`src/rtl/cpu_pkg.sv`:
```
// Shared definitions for the cpu core and its RAM arbiter: default widths,
// starvation limit and the encoding of the in-flight read tag.
package cpu_pkg;

  localparam int AW_DEF       = 8;
  localparam int DW_DEF       = 16;
  localparam int MAX_WAIT_DEF = 3;

  typedef enum logic [1:0] {
    TAG_NONE = 2'd0,
    TAG_IF   = 2'd1,
    TAG_D    = 2'd2
  } tag_e;

endpackage

```
`src/rtl/arb_starve_ctr.sv`:
```
// Saturating count of consecutive denied cycles for one requester; raises
// force_win once the requester has waited MAX_WAIT cycles in a row.
module arb_starve_ctr
  import cpu_pkg::*;
#(
  parameter int MAX_WAIT = MAX_WAIT_DEF
) (
  input  logic clk,
  input  logic reset,
  input  logic req,
  input  logic gnt,
  output logic force_win
);

  localparam int WW = $clog2(MAX_WAIT + 1);

  logic [WW-1:0] cnt_reg;

  assign force_win = (cnt_reg == WW'(MAX_WAIT));

  always_ff @(posedge clk) begin
    if (reset) begin
      cnt_reg <= '0;
    end else if (!req || gnt) begin
      cnt_reg <= '0;
    end else if (!force_win) begin
      cnt_reg <= cnt_reg + 1'b1;
    end
  end

endmodule

```
`src/rtl/ram_arbiter.sv`:
```
// Shares one single-port RAM between instruction fetch and load/store.
// Data wins contention unless fetch has starved; read data is steered back one cycle later.
module ram_arbiter
  import cpu_pkg::*;
#(
  parameter int AW       = AW_DEF,
  parameter int DW       = DW_DEF,
  parameter int MAX_WAIT = MAX_WAIT_DEF,
  parameter int CW       = 16
) (
  input  logic          clk,
  input  logic          reset,
  input  logic          if_req,
  input  logic [AW-1:0] if_addr,
  output logic          if_gnt,
  output logic [DW-1:0] if_rdata,
  output logic          if_rvalid,
  input  logic          d_req,
  input  logic          d_we,
  input  logic [AW-1:0] d_addr,
  input  logic [DW-1:0] d_wdata,
  output logic          d_gnt,
  output logic [DW-1:0] d_rdata,
  output logic          d_rvalid,
  output logic          mem_en,
  output logic          mem_we,
  output logic [AW-1:0] mem_addr,
  output logic [DW-1:0] mem_wdata,
  input  logic [DW-1:0] mem_rdata,
  output logic [CW-1:0] conflict_cnt
);

  logic          force_if;
  tag_e          tag_reg;
  tag_e          tag_next;
  logic [DW-1:0] if_rdata_reg;
  logic [DW-1:0] d_rdata_reg;
  logic [CW-1:0] conflict_reg;

  arb_starve_ctr #(.MAX_WAIT(MAX_WAIT)) u_if_starve (
    .clk       (clk),
    .reset     (reset),
    .req       (if_req),
    .gnt       (if_gnt),
    .force_win (force_if)
  );

  // Reset suppresses grants so nothing reaches the RAM during the reset cycle.
  always_comb begin
    if_gnt = 1'b0;
    d_gnt  = 1'b0;
    if (!reset) begin
      if (if_req && d_req) begin
        if (force_if) if_gnt = 1'b1;
        else          d_gnt  = 1'b1;
      end else if (if_req) begin
        if_gnt = 1'b1;
      end else if (d_req) begin
        d_gnt = 1'b1;
      end
    end
  end

  always_comb begin
    mem_en    = if_gnt | d_gnt;
    mem_we    = d_gnt & d_we;
    mem_addr  = '0;
    mem_wdata = '0;
    if (if_gnt) begin
      mem_addr = if_addr;
    end else if (d_gnt) begin
      mem_addr  = d_addr;
      mem_wdata = d_wdata;
    end
  end

  always_comb begin
    tag_next = TAG_NONE;
    if (if_gnt)             tag_next = TAG_IF;
    else if (d_gnt && !d_we) tag_next = TAG_D;
  end

  // RAM data is only valid in the cycle after the read; the hold registers
  // keep each side's last returned word stable between its own reads.
  assign if_rvalid = !reset && (tag_reg == TAG_IF);
  assign d_rvalid  = !reset && (tag_reg == TAG_D);
  assign if_rdata  = if_rvalid ? mem_rdata : if_rdata_reg;
  assign d_rdata   = d_rvalid  ? mem_rdata : d_rdata_reg;
  assign conflict_cnt = conflict_reg;

  always_ff @(posedge clk) begin
    if (reset) begin
      tag_reg      <= TAG_NONE;
      if_rdata_reg <= '0;
      d_rdata_reg  <= '0;
      conflict_reg <= '0;
    end else begin
      tag_reg <= tag_next;
      if (if_rvalid) if_rdata_reg <= mem_rdata;
      if (d_rvalid)  d_rdata_reg  <= mem_rdata;
      if (if_req && d_req && (conflict_reg != '1)) conflict_reg <= conflict_reg + 1'b1;
    end
  end

endmodule

```
`config.mk`:
```
export PLATFORM = ihp-sg13g2
export DESIGN_NAME = ram_arbiter
export DESIGN_NICKNAME = d
export VERILOG_FILES = /design/src/rtl/cpu_pkg.sv /design/src/rtl/arb_starve_ctr.sv /design/src/rtl/ram_arbiter.sv
export SDC_FILE = /design/constraint.sdc
export NUM_CORES = 1
export LEC_CHECK = 0
export ABC_CLOCK_PERIOD_IN_PS = 1600
export BUFFER_PORTS_ARGS = -buffer_cell sg13g2_buf_2
export CELL_PAD_IN_SITES_DETAIL_PLACEMENT = 1
export CELL_PAD_IN_SITES_GLOBAL_PLACEMENT = 1
export CORE_AREA = 18 18 100 183
export DETAILED_ROUTE_END_ITERATION = 7
export DIE_AREA = 0 0 118 201
export PLACE_DENSITY = 0.82
export RECOVER_POWER = 25
export SYNTH_ARGS = -nofsm -noshare
export SYNTH_HDL_FRONTEND = slang
export SYNTH_HIERARCHICAL = 1
export SYNTH_SLANG_ARGS = --single-unit
```
`constraint.sdc`:
```
create_clock -name clk -period 1.6 [get_ports clk]
set_input_delay 0 -clock clk [delete_from_list [all_inputs] [get_ports clk]]
set_output_delay 0 -clock clk [all_outputs]
set_load 0.02 [all_outputs]
```
==> Word-level counts from Yosys, hierarchy flattened <==
Index checks and enable logic that the tools add are counted.
{ "word_totals": {"inputBits": 53, "wordCells": 42, "reg_bits": 52} }
{ "classes": {"n_eq_ne": 4, "muxes": 17, "bitwise": 2, "reduce_logical": 11, "n_addsub": 2} }
{ "op_table": {"columns": ["cell", "n"], "rows": [
  ["16-bit two-way mux", 4],
  ["16-bit by 1-bit adder with 16-bit output, second input constant", 1],
  ["8-bit two-way mux", 2],
  ["16-bit != test, second input constant", 1],
  ["1-bit two-way mux", 10],
  ["1-bit logical AND", 5],
  ["2-bit == test, second input constant", 2],
  ["2-bit OR reduction", 2],
  ["1-bit logical NOT", 3],
  ["2-bit by 1-bit adder with 2-bit output, second input constant", 1],
  ["2-bit by 1-bit == test with 1-bit output, second input constant", 1],
  ["2-bit two-way mux", 1],
  ["1-bit AND", 1],
  ["1-bit logical OR", 1],
  ["1-bit OR", 1]
]} }

==> Depth between registers and ports, before layout <==
Gate-level depths: netlist of run 1.
{ "depth": {"depth_word": 7, "mapped_depth": 6, "mapped_depth_nobuf": 5} }

==> Cells and area by module <==
Netlist of run 1, hierarchy kept.
{ "by_module_without_submodules": {"columns": ["module", "n_inst", "area_each_um2", "cells_per_inst", "seq_area_each_um2"], "rows": [
  ["ram_arbiter", 1, 4606.5, 252, 2449.4],
  ["arb_starve_ctr", 1, 157.9, 9, 98.0]
]} }

==> Worst setup path after synthesis of run 1 <==
OpenSTA, ideal clock, no wires.
{ "synth_timing": {"kind": "reg-to-reg", "from": "register conflict_reg[5] (netlist: conflict_cnt[5])", "to": "register conflict_reg[12] (netlist: conflict_cnt[12])", "path_slack_ns": 0.371, "arrival_ns": 1.107, "path_buffers": 0, "path_stages_with_launch": 5, "path_cell_list": "dfrbpq_1 -> nand3_1 -> nor4_2 -> and3_1 -> mux2_1"} }
{ "synth_via": {"elab_chain_cells": 2, "word_cells_on_any_way": 3} }
{ "synth_lines": {"columns": ["element", "line", "text"], "rows": [
  ["start: declaration", "ram_arbiter.sv:38", "logic [CW-1:0] conflict_reg;"],
  ["start signal: assignment", "ram_arbiter.sv:101", "if (if_req && d_req && (conflict_reg != '1)) conflict_reg <= conflict_reg + 1'b1;"],
  ["parallel branches: the longest is 2 deep, another holds 16-bit by 1-bit adder with 16-bit output", null, null]
]} }
Several ways; the timed one is not identified.
A chain may end at the register's enable or synchronous reset.

==> Worst setup path in the final report of run 1 <==
{ "layout_timing": {"from": "register conflict_reg[5] (netlist: conflict_cnt[5])", "to": "register conflict_reg[14] (netlist: conflict_cnt[14])"} }
The elaborated chain is that of the path after synthesis.

==> impl_metrics.ini, run 1 <==
[logic_synthesis]
synth_top_cells_by_area = dfrbpq_1 53%, mux2_1 14%, and2_1 10%
syn-cell-area_mm2 = 0.004765
synth_top_area_cell = dfrbpq_1
post-synth-top-area-fraction_pct = 53.47
yosysUniqueCellTypes = 26
yosysSeqAreaShare_pct = 53.47
syn_avg_cell_area_um2 = 18.26
ys_seq_elements = 52
yosys_warnings = 4
mapped_cells = 261

[grt]
grt_max_degree = 9
first_global_vias = 2534
globalRoute.totalOverflow = 0
top_usage_layer = Metal2
use_metal3_pct = 10.15
grt_metal2_use_pct = 20.68
metal4_use_gr_pct = 0.2237
track_usage_pct = 7.400
grt_pass1_wl_mm = 18.55
antenna_found_initial = 0

[timing]
totalNegativeSetupSlack_ns = 0
timing.fmax_mhz = 749.5
layout_setup_ws_ns = 0.2658
drv_fanout = 0
relSlewSlack_pct = 85.95
tightestPinTransition_ns = 0.3524
final.setup_skew_ns = 0.005196
grt_setup_unrepaired = no
min_period_ns = 1.334
timing.final.max_slew_violations = 0
timing.final.crit_share_pct = 83.39
hold_viol = 0
setup_viol = 0

[drt]
route.metal3.wl_mm = 4.923
dr.first_iter.drc_count = 113
drtPass1Iterations = 4
drc = 0
routedLengthmetal2_mm = 7.256
via_per_inst = 5.052
num_vias = 2334
routed-wl-metal4_um = 250
drt.antenna.violating_nets = 0
detail_route.wl_per_cell_um = 26.91
route.final.wire_length_mm = 12.43

[clocking]
clock_path_buffers = 2
cts_sinks = 52
post_cts_resized = 0
clk-insertion-delay-late_ns = 0.18
clkTransAtPathRegs_ns = 0.03
clock_tree.root_cell = buf_8
ctsHtreeMaxLevel = 3
post_cts_hold_buffer_count = 1
postCtsSetupRepairBufs = 0
tritoncts_clock_tree = built
tritoncts.num_buffers = 9

[die]
fp.dieArea_mm2 = 0.02372
io-pin-count = 131
die_width_um = 118
initial_utilization_pct = 35.92
dieHeight_um = 201
number_of_well_taps = 0
core_mm2 = 0.01326
row_count = 43

[final_layout]
syn2layout_area_growth_pct = 37.47
final_cell_mix = 108 x buf_2, 55 x and2_1, 52 x dfrbpq_1, 52 x tiehi, 41 x buf_1
mostFrequentLayoutCell = buf_2
fillers = 956
fin_nets = 513
antenna_cells_inserted = 0
drive_gt1_share_pct = 25.76
multi_input_comb_area_mm2 = 0.002016
area.sequential_mm2 = 0.002547

[critical_path]
origin_of_the_worst_setup_path = conflict_cnt[5]
setup_crit_start_kind = flip-flop
critPathMaxFanout = 7
worst_r2r_path_depth = 5
critPathKind = reg -> reg
critPathArrivalTime_ns = 1.37
reg2reg_from = conflict_cnt[5]
timing.rr.end = conflict_cnt[14]
rrSetupSlack_ns = 0.27
worstSetupEndpoint = conflict_cnt[14]
worst-endpoint-required_ns = 1.64
crit_path_end_kind = flip-flop

[run_status]
status = completed

[min_path]
timing.hold.worst.start = if_req
hold_depth = 2
hold_path.class = in -> reg

[pwr]
power_frac_clock_pct = 26.8
p_leak_nw = 407.7
total_switching_power_w = 0.0004624
vdd_ir_drop_max_v = 0.003943
p_sw_share_pct = 16.65
power.share.combinational_pct = 8.7
p_seq_share_pct = 64.6
internal-power_w = 0.002315
pwr_density_cell_mw_per_mm2 = 424.1

[flow_run]
max_cap_violations = 0

[place]
placement.io_buffers = 130
sum_of_net_half_perimeters_after_detailed_placement_mm = 10.60
place_worst_setup_slack_ns = 0.3308
place_congestion = 0.6197
-- synthesized netlist by cell type, drive strengths merged --
cell type,count
a21oi,8
a221oi,2
a22oi,8
and2,55
and3,4
and4,2
buf,12
dfrbpq,52
inv,15
mux2,37
nand2,9
nand2b,5
nand3,6
nand4,3
nor2,9
nor2b,7
nor3,13
nor4,6
o21ai,4
or2,2
tiehi,2
-- stage by stage --
stage	power (W)	util (%)	std cells	cell area [um^2]	hold slack (ns)
5_1_grt	0.002872	49.38	462	6550	0.004963
3_5_place_dp	0.002053	47.87	448	6349	0.1251
2_1_floorplan	0.001934	-	311	5127	0.05278
3_3_place_gp	0.002045	47.87	448	6349	0.1226
6_report	0.002778	49.38	462	6550	0.01508
4_1_cts	0.002802	49.75	462	6599	0.004016
-- logic make-up after synthesis --
group / share of synthesized area, %
AO/OA/AOI/OAI: 4.716
multiplexers: 14.13
buffers and inverters: 3.770
other: 0.3047
AND/OR/NAND/NOR: 23.61
flip-flops: 53.47
-- layout make-up --
cell class	instances	area share [%]
sequential	52	38.89
multi-input combinational	180	30.78
timing repair buffer	150	19.75
tie	52	5.762
clock buffer	9	3.241
inverter	15	1.247
clock inverter	4	0.3324
-- power by group through the flow --
stage / logic [W] / clock network, W / registers, W
3_5_place_dp: 0.000242 / 0 / 0.00181
3_3_place_gp: 0.000235 / 0 / 0.00181
5_1_grt: 0.000264 / 0.000815 / 0.00179
2_1_floorplan: 0.000124 / 0 / 0.00181
4_1_cts: 0.000244 / 0.000765 / 0.00179
6_report: 0.000241 / 0.000743 / 0.00179
-- worst min path at each step --
stage	endpoint	slack [ns]
after floorplan	tag_reg[1]	0.05
after global placement	tag_reg[1]	0.12
after detailed placement	tag_reg[1]	0.13
after CTS	tag_reg[0]	0.004
after global routing	tag_reg[0]	0.005
final	tag_reg[0]	0.02
-- layer usage --
metal / vias to the layer above / share of wire [%]
Metal5: - / 0
Metal4: 0 / 2.0
Metal3: 42 / 40
Metal2: 1015 / 58
Metal1: 1277 / -
-- worst max-delay path, cell delays in order, from the launching register on --
cell      delay (ns)
dfrbpq_1        0.22
nand3_1         0.20
nor4_2          0.26
buf_1           0.20
nand4_1         0.14
a221oi_1        0.16
Note: power is estimated with default switching activity, not from simulation.
==> run 2: changes to the inputs <==
- ABC_AREA: unset -> 1
- ABC_CLOCK_PERIOD_IN_PS: 1600 -> 1300
- CORE_AREA: 18 18 100 183 -> 18 18 103 190
- DIE_AREA: 0 0 118 201 -> 0 0 121 208
- PLACE_DENSITY: 0.82 -> 0.84
- clock period: 1.6 -> 1.3 ns (I/O delays scaled with it)
==> impl_metrics.ini, run 2 <==
[timing]
layout_setup_ws_ns = -0.01886
tightestPinTransition_ns = 0.1930
timing.final.crit_share_pct = 101.5
setup_viol = 5
totalNegativeSetupSlack_ns = -0.03797
timing.final.max_slew_violations = 0
min_period_ns = 1.319
grt_setup_unrepaired = yes
final.setup_skew_ns = 0.002991
hold_viol = 0
relSlewSlack_pct = 92.30
timing.fmax_mhz = 758.2
drv_fanout = 0

[final_layout]
antenna_cells_inserted = 0
drive_gt1_share_pct = 25.65
mostFrequentLayoutCell = buf_2
final_cell_mix = 123 x buf_2, 80 x inv_1, 78 x nor2_1
syn2layout_area_growth_pct = 40.02
fin_nets = 664

[critical_path]
critPathArrivalTime_ns = 1.38
slowest_delay_ns = 0.20
critPathKind = reg -> reg
slowest_stage = dfrbpq_2
critPathMaxFanout = 6
setup_crit_start_kind = flip-flop
timing.critical_path.cells = inv_4, nor3_2, nand4_1, buf_1, nor3_2, nand4_1, buf_2, buf_2, buf_1, a21oi_1, nor2_1
crit_path_end_kind = flip-flop
worst-endpoint-required_ns = 1.36

[die]
initial_utilization_pct = 36.06
die_width_um = 121
fp.dieArea_mm2 = 0.02517
io-pin-count = 131
number_of_well_taps = 0
row_count = 45
core_mm2 = 0.01437
dieHeight_um = 208

[clocking]
ctsHtreeMaxLevel = 3
cts_sinks = 52
clock_path_buffers = 2
clk-insertion-delay-late_ns = 0.18
tritoncts.num_buffers = 9
clock_tree.root_cell = buf_8
tritoncts_clock_tree = built
clkTransAtPathRegs_ns = 0.03

[pwr]
pwr_density_cell_mw_per_mm2 = 488.9
p_leak_nw = 408.3
vdd_ir_drop_max_v = 0.004264
design_power_total_w = 0.003548

[drt]
drt.antenna.violating_nets = 0
dr.first_iter.drc_count = 91
via_per_inst = 4.539
drc = 0
drtPass1Iterations = 4
detail_route.wl_per_cell_um = 20.91
route.final.wire_length_mm = 12.88
num_vias = 2796

[logic_synthesis]
synthMostInstantiatedCell = nor2_1
synth.top_cells.by_count = 81 x nor2_1, 77 x inv_1, 52 x dfrbpq_1
synth_top_area_cell = dfrbpq_1
postSynth.topFlopCell = dfrbpq_1
mapped_cells = 385
syn-cell-area_mm2 = 0.005182
ys_seq_elements = 52
yosys_warnings = 4
post-synth-top-area-fraction_pct = 49.16
yosysSeqAreaShare_pct = 49.16
syn_avg_cell_area_um2 = 13.46
synth_top_cells_by_area = dfrbpq_1 49%, nor2_1 11%, inv_1 8.1%
yosysUniqueCellTypes = 25

[min_path]
hold_path.class = in -> reg

[grt]
grt_pass1_wl_mm = 19.75
globalRoute.totalOverflow = 0
first_global_vias = 3076
track_usage_pct = 7.164
grt_max_degree = 9
antenna_found_initial = 0

[flow_run]
max_cap_violations = 0

[place]
sum_of_net_half_perimeters_after_detailed_placement_mm = 10.72
place_congestion = 0.6241
placement.io_buffers = 130

[run_status]
failed_checks = negative setup slack
status = complete, but fails checks
-- run 2: cell types whose count changed after synthesis, sizes merged, moves of 15 or more --
cell / change
a21o: +16
a21oi: +15
and2: -54
inv: +65
mux2: -37
nand2: +32
nor2: +74
nor2b: +22
-- run 2: per-stage QoR --
stage               cell area [um^2]  instances  hold WS [ns]  utilization, %  setup slack (ns)
floorplan                       5552        435       0.05585               -           0.02781
global placement                6837        583        0.1238           47.58           0.06523
detailed placement              6837        583        0.1280           47.58          -0.03798
CTS                             7180        608     0.0001670           49.96          -0.02545
global route                    7256        616       0.01053           50.49           -0.1269
finish                          7256        616      0.009987           50.49          -0.01886
-- run 2: layout make-up --
class | instances | area (um^2)
repair buffers | 183 | 1569
tie cells | 52 | 377.4
clock inverters | 4 | 21.77
inverters | 80 | 450.0
fillers | 1120 | 7114
flip-flops and latches | 52 | 2555
clock buffers | 12 | 234.1
multi-input cells | 233 | 2048
-- run 2: path summary, 6_finish.rpt --
| check | start | end | slack (ns) | depth (start not counted) |
|---|---|---|---|---|
| setup reg to reg | conflict_cnt[2] | conflict_cnt[0] | -0.02 | 11 |
| hold reg to reg | conflict_cnt[1] | conflict_cnt[1] | 0.31 | 2 |
| setup / recovery | conflict_cnt[2] | conflict_cnt[0] | -0.02 | 11 |
| hold / removal | reset | conflict_cnt[2] | 0.01 | 2 |
-- run 2: cells by family after synthesis --
family | after synthesis | share of synthesized area, %
other | 2 | 0.2801
flip-flops | 52 | 49.16
XOR/XNOR | 3 | 0.8403
buffers and inverters | 98 | 11.73
AND/OR/NAND/NOR | 180 | 28.12
AO/OA/AOI/OAI | 50 | 9.874
-- run 2: report_power, final --
group	switching [W]	total, W	internal [W]
sequential	0.00000977	0.00223	0.00222
combinational	0.000221	0.000376	0.000156
clock	0.000399	0.000944	0.000545
-- run 2: layer usage --
metal   share of wire, %  wire length [um]  global-route usage [%]
Metal5                 0                 0                       0
Metal4               1.1               147                  0.1482
Metal2                50              6455                   16.77
Metal3                49              6280                   12.18
-- run 2: what timing repair did --
action,CTS,global route
setup endpoints to repair,3,31
pin swaps,4,4
hold endpoints to repair,2,0
hold buffers,2,0
gates resized for setup,2,13
setup buffers,7,8
-- run 2: critical path, delay by kind of cell, from the launching register on --
| family | cells | cell delay [ns] |
|---|---|---|
| flip-flops | 1 | 0.20 |
| AND/OR/NAND/NOR | 5 | 0.50 |
| AO/OA/AOI/OAI | 1 | 0.07 |
| buffers and inverters | 5 | 0.45 |
==> run 3: changes to the inputs <==
- CTS_CLUSTER_DIAMETER: unset -> 100
- SKIP_CTS_REPAIR_TIMING: unset -> 1
==> impl_metrics.ini, run 3 (same netlist as run 2, synthesis figures left out) <==
[clocking]
cts_sinks = 52
clock_tree.root_cell = buf_8
clk-insertion-delay-late_ns = 0.17
clock_path_buffers = 2
tritoncts.num_buffers = 9
clkTransAtPathRegs_ns = 0.03
tritoncts_clock_tree = built
ctsHtreeMaxLevel = 3

[pwr]
p_seq_share_pct = 62.9
power_frac_clock_pct = 26.5
design_power_total_w = 0.003540
total_switching_power_w = 0.0006226
power.share.combinational_pct = 10.6
internal-power_w = 0.002917
vdd_ir_drop_max_v = 0.004158
p_sw_share_pct = 17.59
p_leak_nw = 411.2
pwr_density_cell_mw_per_mm2 = 487.7

[min_path]
hold_path.class = in -> reg
hold_depth = 2

[grt]
antenna_found_initial = 0
top_usage_layer = Metal2
grt_pass1_wl_mm = 19.52
grt_max_degree = 9
metal4_use_gr_pct = 0.1112
grt_metal2_use_pct = 16.52
track_usage_pct = 7.091
first_global_vias = 3024
globalRoute.totalOverflow = 0
use_metal3_pct = 12.13

[critical_path]
slowest_delay_ns = 0.21
critPathMaxFanout = 3
critPathKind = reg -> reg
worst-endpoint-required_ns = 1.36
crit_path_end_kind = flip-flop
critPathArrivalTime_ns = 1.45
reg2reg_from = conflict_cnt[1]
setup_crit_start_kind = flip-flop
timing.critical_path.cells = nand2_2, nor3_2, nand4_1, buf_2, nor2_2, nand2_2, nor2b_2, nand3_1, nand2b_2, nor2_2, nor2_1
origin_of_the_worst_setup_path = conflict_cnt[1]
worstSetupEndpoint = conflict_cnt[14]
slowest_stage = nand4_1
timing.rr.end = conflict_cnt[14]
worst_r2r_path_depth = 11
rrSetupSlack_ns = -0.09

[drt]
dr.first_iter.drc_count = 81
num_vias = 2777
drt.antenna.violating_nets = 0
drc = 0
drtPass1Iterations = 4
via_per_inst = 4.575
route.final.wire_length_mm = 12.82
detail_route.wl_per_cell_um = 21.12

[place]
sum_of_net_half_perimeters_after_detailed_placement_mm = 10.72
placement.io_buffers = 130
placedCellCount = 583
detailed_place.area_mm2 = 0.006837
place_congestion = 0.6241

[timing]
layout_setup_ws_ns = -0.08816
final.hold.worst_slack_ns = 0.005004
final.setup_skew_ns = 0.002453
timing.final.max_slew_violations = 0
drv_fanout = 0
timing.fmax_mhz = 720.4
tightestPinTransition_ns = 0.2456
min_period_ns = 1.388
grt_setup_unrepaired = yes
relSlewSlack_pct = 90.20
hold_viol = 0
timing.final.crit_share_pct = 106.8
setup_viol = 15

[final_layout]
mostFrequentLayoutCell = buf_2
fin_nets = 655
finalCoreUtilization_pct = 50.51
layoutNonFillerInstCount = 607
drive_gt1_share_pct = 29.16
antenna_cells_inserted = 0
syn2layout_area_growth_pct = 40.06
final_cell_mix = 135 x buf_2, 81 x inv_1, 79 x nor2_1
final_area_mm2 = 0.007258

[die]
io-pin-count = 131
dieHeight_um = 208
fp.dieArea_mm2 = 0.02517
core_mm2 = 0.01437
initial_utilization_pct = 36.06
number_of_well_taps = 0
row_count = 45
die_width_um = 121

[flow_run]
max_cap_violations = 0

[run_status]
status = complete, but fails checks
failed_checks = negative setup slack
run 3: worst max-delay path, delay by kind of cell, from the launching register on:
kind,cells,cell delay [ns]
flip-flops,1,0.20
buffers and inverters,1,0.14
AND/OR/NAND/NOR,10,0.95
run 3: per-layer routing:
metal	vias to the layer above	wire length, um
Metal3	26	6220
Metal2	1166	6440
Metal4	4	146
Metal5	-	14
Metal1	1581	-
run 3: layout make-up:
| class | count | area, um^2 |
|---|---|---|
| sequential | 52 | 2555 |
| fill | 1113 | 7112 |
| inverter | 80 | 444.5 |
| tie | 52 | 377.4 |
| clock buffer | 12 | 234.1 |
| clock inverter | 4 | 21.77 |
| multi-input combinational | 233 | 2068 |
| timing repair buffer | 174 | 1557 |
run 3: how the worst min path moves through the flow:
stage / start / endpoint / slack, ns
3_3_place_gp: d_we / tag_reg[1] / 0.12
6_report: reset / if_rdata_reg[1] / 0.005
2_1_floorplan: d_we / tag_reg[1] / 0.06
3_5_place_dp: d_we / tag_reg[1] / 0.13
5_1_grt: reset / if_rdata_reg[1] / 0.004
4_1_cts: d_we / tag_reg[1] / -0.06
run 3: through the flow:
| stage | setup TNS [ns] | setup slack, ns |
|---|---|---|
| 6_report | -0.6820 | -0.08816 |
| 4_1_cts | -0.1096 | -0.04854 |
| 3_3_place_gp | 0 | 0.06523 |
| 3_5_place_dp | -0.07152 | -0.03798 |
| 5_1_grt | -2.512 | -0.1982 |
| 2_1_floorplan | 0 | 0.02781 |
run 3: power groups by stage:
stage / Clock (W) / Sequential (W) / Combinational (W)
5_1_grt: 0.00103 / 0.00223 / 0.000420
4_1_cts: 0.000969 / 0.00223 / 0.000372
2_1_floorplan: 0 / 0.00225 / 0.000198
6_report: 0.000937 / 0.00223 / 0.000375
3_3_place_gp: 0 / 0.00225 / 0.000361
3_5_place_dp: 0 / 0.00225 / 0.000371
